==> src/rtl/mac_pkg.sv <==
// mac_pkg: shared state encoding, default widths and saturating-add helper for mac_acc
package mac_pkg;
  typedef enum logic [1:0] {IDLE, ACC, DONE} state_e;
  localparam int DW_D = 8;
  localparam int AW_D = 32;
  localparam int QW = 2 * DW_D + 1;
  function automatic logic [AW_D:0] sat_add(input logic [AW_D-1:0] acc, input logic [QW-1:0] q);
    logic [AW_D:0] s;
    s = {acc[AW_D-1], acc} + {{(AW_D + 1 - QW){q[QW-1]}}, q};
    return (s[AW_D] != s[AW_D-1]) ? {1'b1, s[AW_D], {(AW_D - 1){~s[AW_D]}}} : {1'b0, s[AW_D-1:0]};
  endfunction
endpackage

==> src/rtl/mac_sat_add.sv <==
// mac_sat_add: sign-extend a product, add it to the accumulator and clamp to AW bits
module mac_sat_add #(
  parameter int DW = 8,
  parameter int AW = 32
) (
  input  logic [AW-1:0]   acc,
  input  logic [2*DW:0]   q,
  output logic [AW-1:0]   sum,
  output logic            ovf
);
  localparam int QW = 2 * DW + 1;
  logic [AW:0] s;
  always_comb begin
    s = {acc[AW-1], acc} + {{(AW + 1 - QW){q[QW-1]}}, q};
    // the two top bits of the AW+1-bit sum disagree exactly when it leaves AW-bit range
    ovf = s[AW] != s[AW-1];
    sum = ovf ? {s[AW], {(AW - 1){~s[AW]}}} : s[AW-1:0];
  end
endmodule

==> src/rtl/mac_acc.sv <==
// mac_acc: sums a programmed number of signed products into a saturating accumulator
module mac_acc
  import mac_pkg::*;
#(
  parameter int DW = 8,
  parameter int AW = 32,
  parameter int LW = 8
) (
  input  logic          clk,
  input  logic          rst_n,
  input  logic          start,
  input  logic [LW-1:0] len,
  input  logic          in_valid,
  output logic          in_ready,
  input  logic [2*DW:0] in_q,
  output logic          out_valid,
  input  logic          out_ready,
  output logic [AW-1:0] out_acc,
  output logic          out_sat
);
  state_e        state;
  logic [LW-1:0] cnt;
  logic [AW-1:0] acc, sum;
  logic          sat, ovf;
  mac_sat_add #(.DW(DW), .AW(AW)) u_add (.acc(acc), .q(in_q), .sum(sum), .ovf(ovf));
  always_ff @(posedge clk or negedge rst_n) begin
    if (!rst_n) begin
      state <= IDLE;
      cnt <= '0;
      acc <= '0;
      sat <= 1'b0;
    end else begin
      case (state)
        IDLE: if (start) begin
          acc <= '0;
          sat <= 1'b0;
          cnt <= len;
          state <= (len == '0) ? DONE : ACC;
        end
        ACC: if (in_valid) begin
          acc <= sum;
          sat <= sat | ovf;
          cnt <= cnt - LW'(1);
          if (cnt == LW'(1)) state <= DONE;
        end
        DONE: if (out_ready) state <= IDLE;
        default: state <= IDLE;
      endcase
    end
  end
  assign in_ready = state == ACC;
  assign out_valid = state == DONE;
  assign out_acc = acc;
  assign out_sat = sat;
endmodule

==> config.mk <==
export PLATFORM = asap7
export DESIGN_NAME = mac_acc
export DESIGN_NICKNAME = d
export VERILOG_FILES = /design/src/rtl/mac_pkg.sv /design/src/rtl/mac_sat_add.sv /design/src/rtl/mac_acc.sv
export SDC_FILE = /design/constraint.sdc
export NUM_CORES = 1
export LEC_CHECK = 0
export BUFFER_PORTS_ARGS = -buffer_cell BUFx2_ASAP7_75t_R
export CAP_MARGIN = 20
export CORE_AREA = 2.5 2.5 14.4 14.6
export CORNER = BC
export DETAILED_ROUTE_END_ITERATION = 6
export DIE_AREA = 0 0 16.9 17.1
export PLACE_DENSITY = 0.67
export SYNTH_ARGS = -nofsm -noshare
export SYNTH_HDL_FRONTEND = slang
export SYNTH_SLANG_ARGS = --single-unit
==> constraint.sdc <==
# times in ps, capacitances in fF
create_clock -name clk -period 1050 [get_ports clk]
set_input_delay 210 -clock clk [delete_from_list [all_inputs] [get_ports clk]]
set_output_delay 210 -clock clk [all_outputs]
set_load 1 [all_outputs]
==> reports/qor.txt <==
ratio of cells with drive above 1 in the final layout: 39.1%
area of the core region: 140 sq um
hold buffer count at CTS: 0
remaining antenna violation count after routing: 0
commonest non-fill, non-tap cells in the layout: BUFx2, INVx1, DFFASRHQNx1, TIEHIx1, AO21x1
Top delay family on crit path: compound AO/OA/AOI/OAI gates
row count: 44
overflow left after global routing: 0
area share of the leading cell type in the synthesized netlist: 25.3%
worst skew pair latency: 46 ps
height of the die: 17.1 microns
Final GP Congestion: 0.547
synthesis-stage register bit count: 43
area of the multi-input gates: 43.0 sq um
GRT Overall Usage: 6.31%
CP Launch Type: primary input
HPWL after detailed placement: 1160 microns
Max stage delay cell, worst path: INVx1
number of buffers added for setup after CTS: 0
Crit Path Class: in2reg
CP Data Arrival Time: 760 ps
Static Leak: 39.9 nW
dominant cells by area after synthesis: DFFASRHQNx1, XNOR2x2, OAI21x1
crit path buf inv count: 2
Die X: 16.9 microns
post_cts resized: 0
routed wire length: 1550 microns
number of distinct library cells after synthesis: 41
critical path's largest stage delay: 75 ps
crit path setup slack, layout: 332 ps
count of final max-slew check failures: 0
buffer levels on the longest clock path: 2
Diodes inserted: 0
dominant cell type by count on the critical path: OA21x2
TritonCTS Buffers: 5
maximum number of pins on one net before global-route repair: 44
first-pass GRT wire length: 2380 microns
H-tree lvl count: 2
sequential cell area: 16.3 sq um
sequential share of the synthesized area: 25.3%
number of vias per cell after detailed routing: 7.51
unrepaired setup endpoints after global routing: false
Post-Syn Area per Cell: 0.126 sq um
Area Overhead vs Synth: 11.7%
Worst Path Required: 1092 ps
Pwr per Cell Area: 7530 mW/mm^2
violation count after the first detailed-route iteration: 140
Placement Setup Slack: 301 ps
number of warning messages in the yosys log: 1
HP Class: reg2reg
slew at the pin closest to its max-slew limit: 181 ps
sequence of cells on the critical path: BUFx2 -> INVx1 -> AND2x2 -> AOI21x1 -> AOI211x1 -> AO22x1 -> AO21x2 -> OA21x2 -> OA21x2 -> FAx1 -> XOR2x2 -> NAND2x1 -> OA31x2 -> NOR2x1 -> OR3x1
status: completed
main flop type after synthesis: DFFASRHQNx1
clock tree from TritonCTS: built
post-layout util: 51.2%
final number of setup-violating endpoints: 0
number of top-level pins: 65
gate count after technology mapping: 511
via count: 5121
number of port buffers: 64
highest ir drop seen on vdd: 1.55 mV
buffer cell driving the clock tree root: BUFx4
FMAX: 1.39 GHz
post-DR wirelength/cell: 2.27 microns
sum of negative setup slack: 0 ps
number of max-capacitance violations reported: 0
Pre-Repair DR Iteration Count: 3
layout filler cell count: 812
remaining routing DRC violations: 0
top fanout value on the critical path: 40
Min Clock Period, post-route: 718 ps
area of the mapped netlist: 64.4 sq um
most common cell after layout, fill and taps aside: BUFx2
cell accounting for the most synthesized area: DFFASRHQNx1
Sinks on Clock Net: 43
post-synthesis async set-or-reset flop share: 100%
Layout Nets: 625
initial cell density of the core: 45.9%
ratio of final minimum period to clock period: 68.4%
full die area: 289 sq um
tightest hold margin: 38.4 ps
clock-pin slew on the worst setup and hold paths: 22 ps
maximum clock skew at final layout: 3.88 ps
element type at the critical path end: register
number of hold-slack violations in the final timing report: 0
Max-slew headroom: 43.5%
via count of the first global-routing pass: 4622
==> path summary, 6_finish.rpt <==
check,startpoint,endpoint,slack (ps),cells past startpoint
worst max-delay path,in_q[16],out_acc[28],332,15
worst min-delay path,out_acc[31],out_acc[31],38,1
worst max register to register,out_acc[1],out_acc[28],554,13
worst min register to register,out_acc[31],out_acc[31],38,1
max in group asynchronous,rst_n,state[0],826,1
min in group asynchronous,rst_n,out_acc[14],185,1
==> registers in the layout, summed over array words and instances (netlist names) <==
| signal | cells |
|---|---|
| cnt | 8 |
| out_acc | 32 |
| out_sat | 1 |
| state | 2 |
==> per-layer routing <==
metal	track usage, %	part of all wire (%)	routed length [microns]
M2	13.6	37	566
M3	12.4	49	764
M4	2.44	9.3	143
M5	2.19	4.5	70
M6	0	0	0
M7	0	0	0
==> report_power, final <==
group / switching (mW) / total (mW) / internal (mW)
Clock: 0.0240 / 0.0376 / 0.0136
Sequential: 0.0504 / 0.151 / 0.101
Combinational: 0.171 / 0.353 / 0.183
Total: 0.245 / 0.542 / 0.297
==> metrics by stage <==
stage	area (sq um)	total power [mW]	std cells
2_1_floorplan	66.3	0.448	553
3_3_place_gp	71.2	0.502	674
3_5_place_dp	71.2	0.506	674
4_1_cts	72.0	0.544	682
5_1_grt	72.0	0.564	682
6_report	72.0	0.542	682
==> area by class of cell <==
type | instances | area share, %
repair buffers | 64 | 6.48
clock inverters | 3 | 0.385
tie cells | 43 | 2.61
flip-flops and latches | 43 | 22.6
inverters | 59 | 3.83
well taps | 88 | 3.57
multi-input cells | 377 | 59.8
clock buffers | 5 | 0.709
==> logic make-up (layout without fill, tap and decap cells) <==
logic type | after synthesis | after routing | share of synthesized area [%]
other | 1 | 43 | 0.0679
buffers and inverters | 90 | 131 | 7.90
flip-flops | 43 | 43 | 25.3
AO/OA/AOI/OAI | 182 | 182 | 33.5
AND/OR/NAND/NOR | 147 | 147 | 21.5
adder cells (fa/ha/maj) | 9 | 9 | 2.06
XOR/XNOR | 39 | 39 | 9.73
==> synthesized netlist by cell type (4+ instances only) <==
cell type	number
XOR2x2	9
AND3x1	20
AO32x1	4
XNOR2x2	29
AO21x1	35
AND2x2	32
AO22x1	10
AOI21x1	22
INVx2	12
OR3x1	14
OA21x2	27
MAJx2	7
INVx1	47
AOI211x1	5
NOR2x1	14
OR5x1	6
OA211x2	22
AND4x1	10
NAND2x1	22
OAI21x1	29
OAI22x1	4
OR4x1	7
BUFx2	30
AND5x1	7
DFFASRHQNx1	43
OR2x2	10
AO221x1	7
AOI22x1	4
Note: power is estimated with default switching activity, not from simulation.
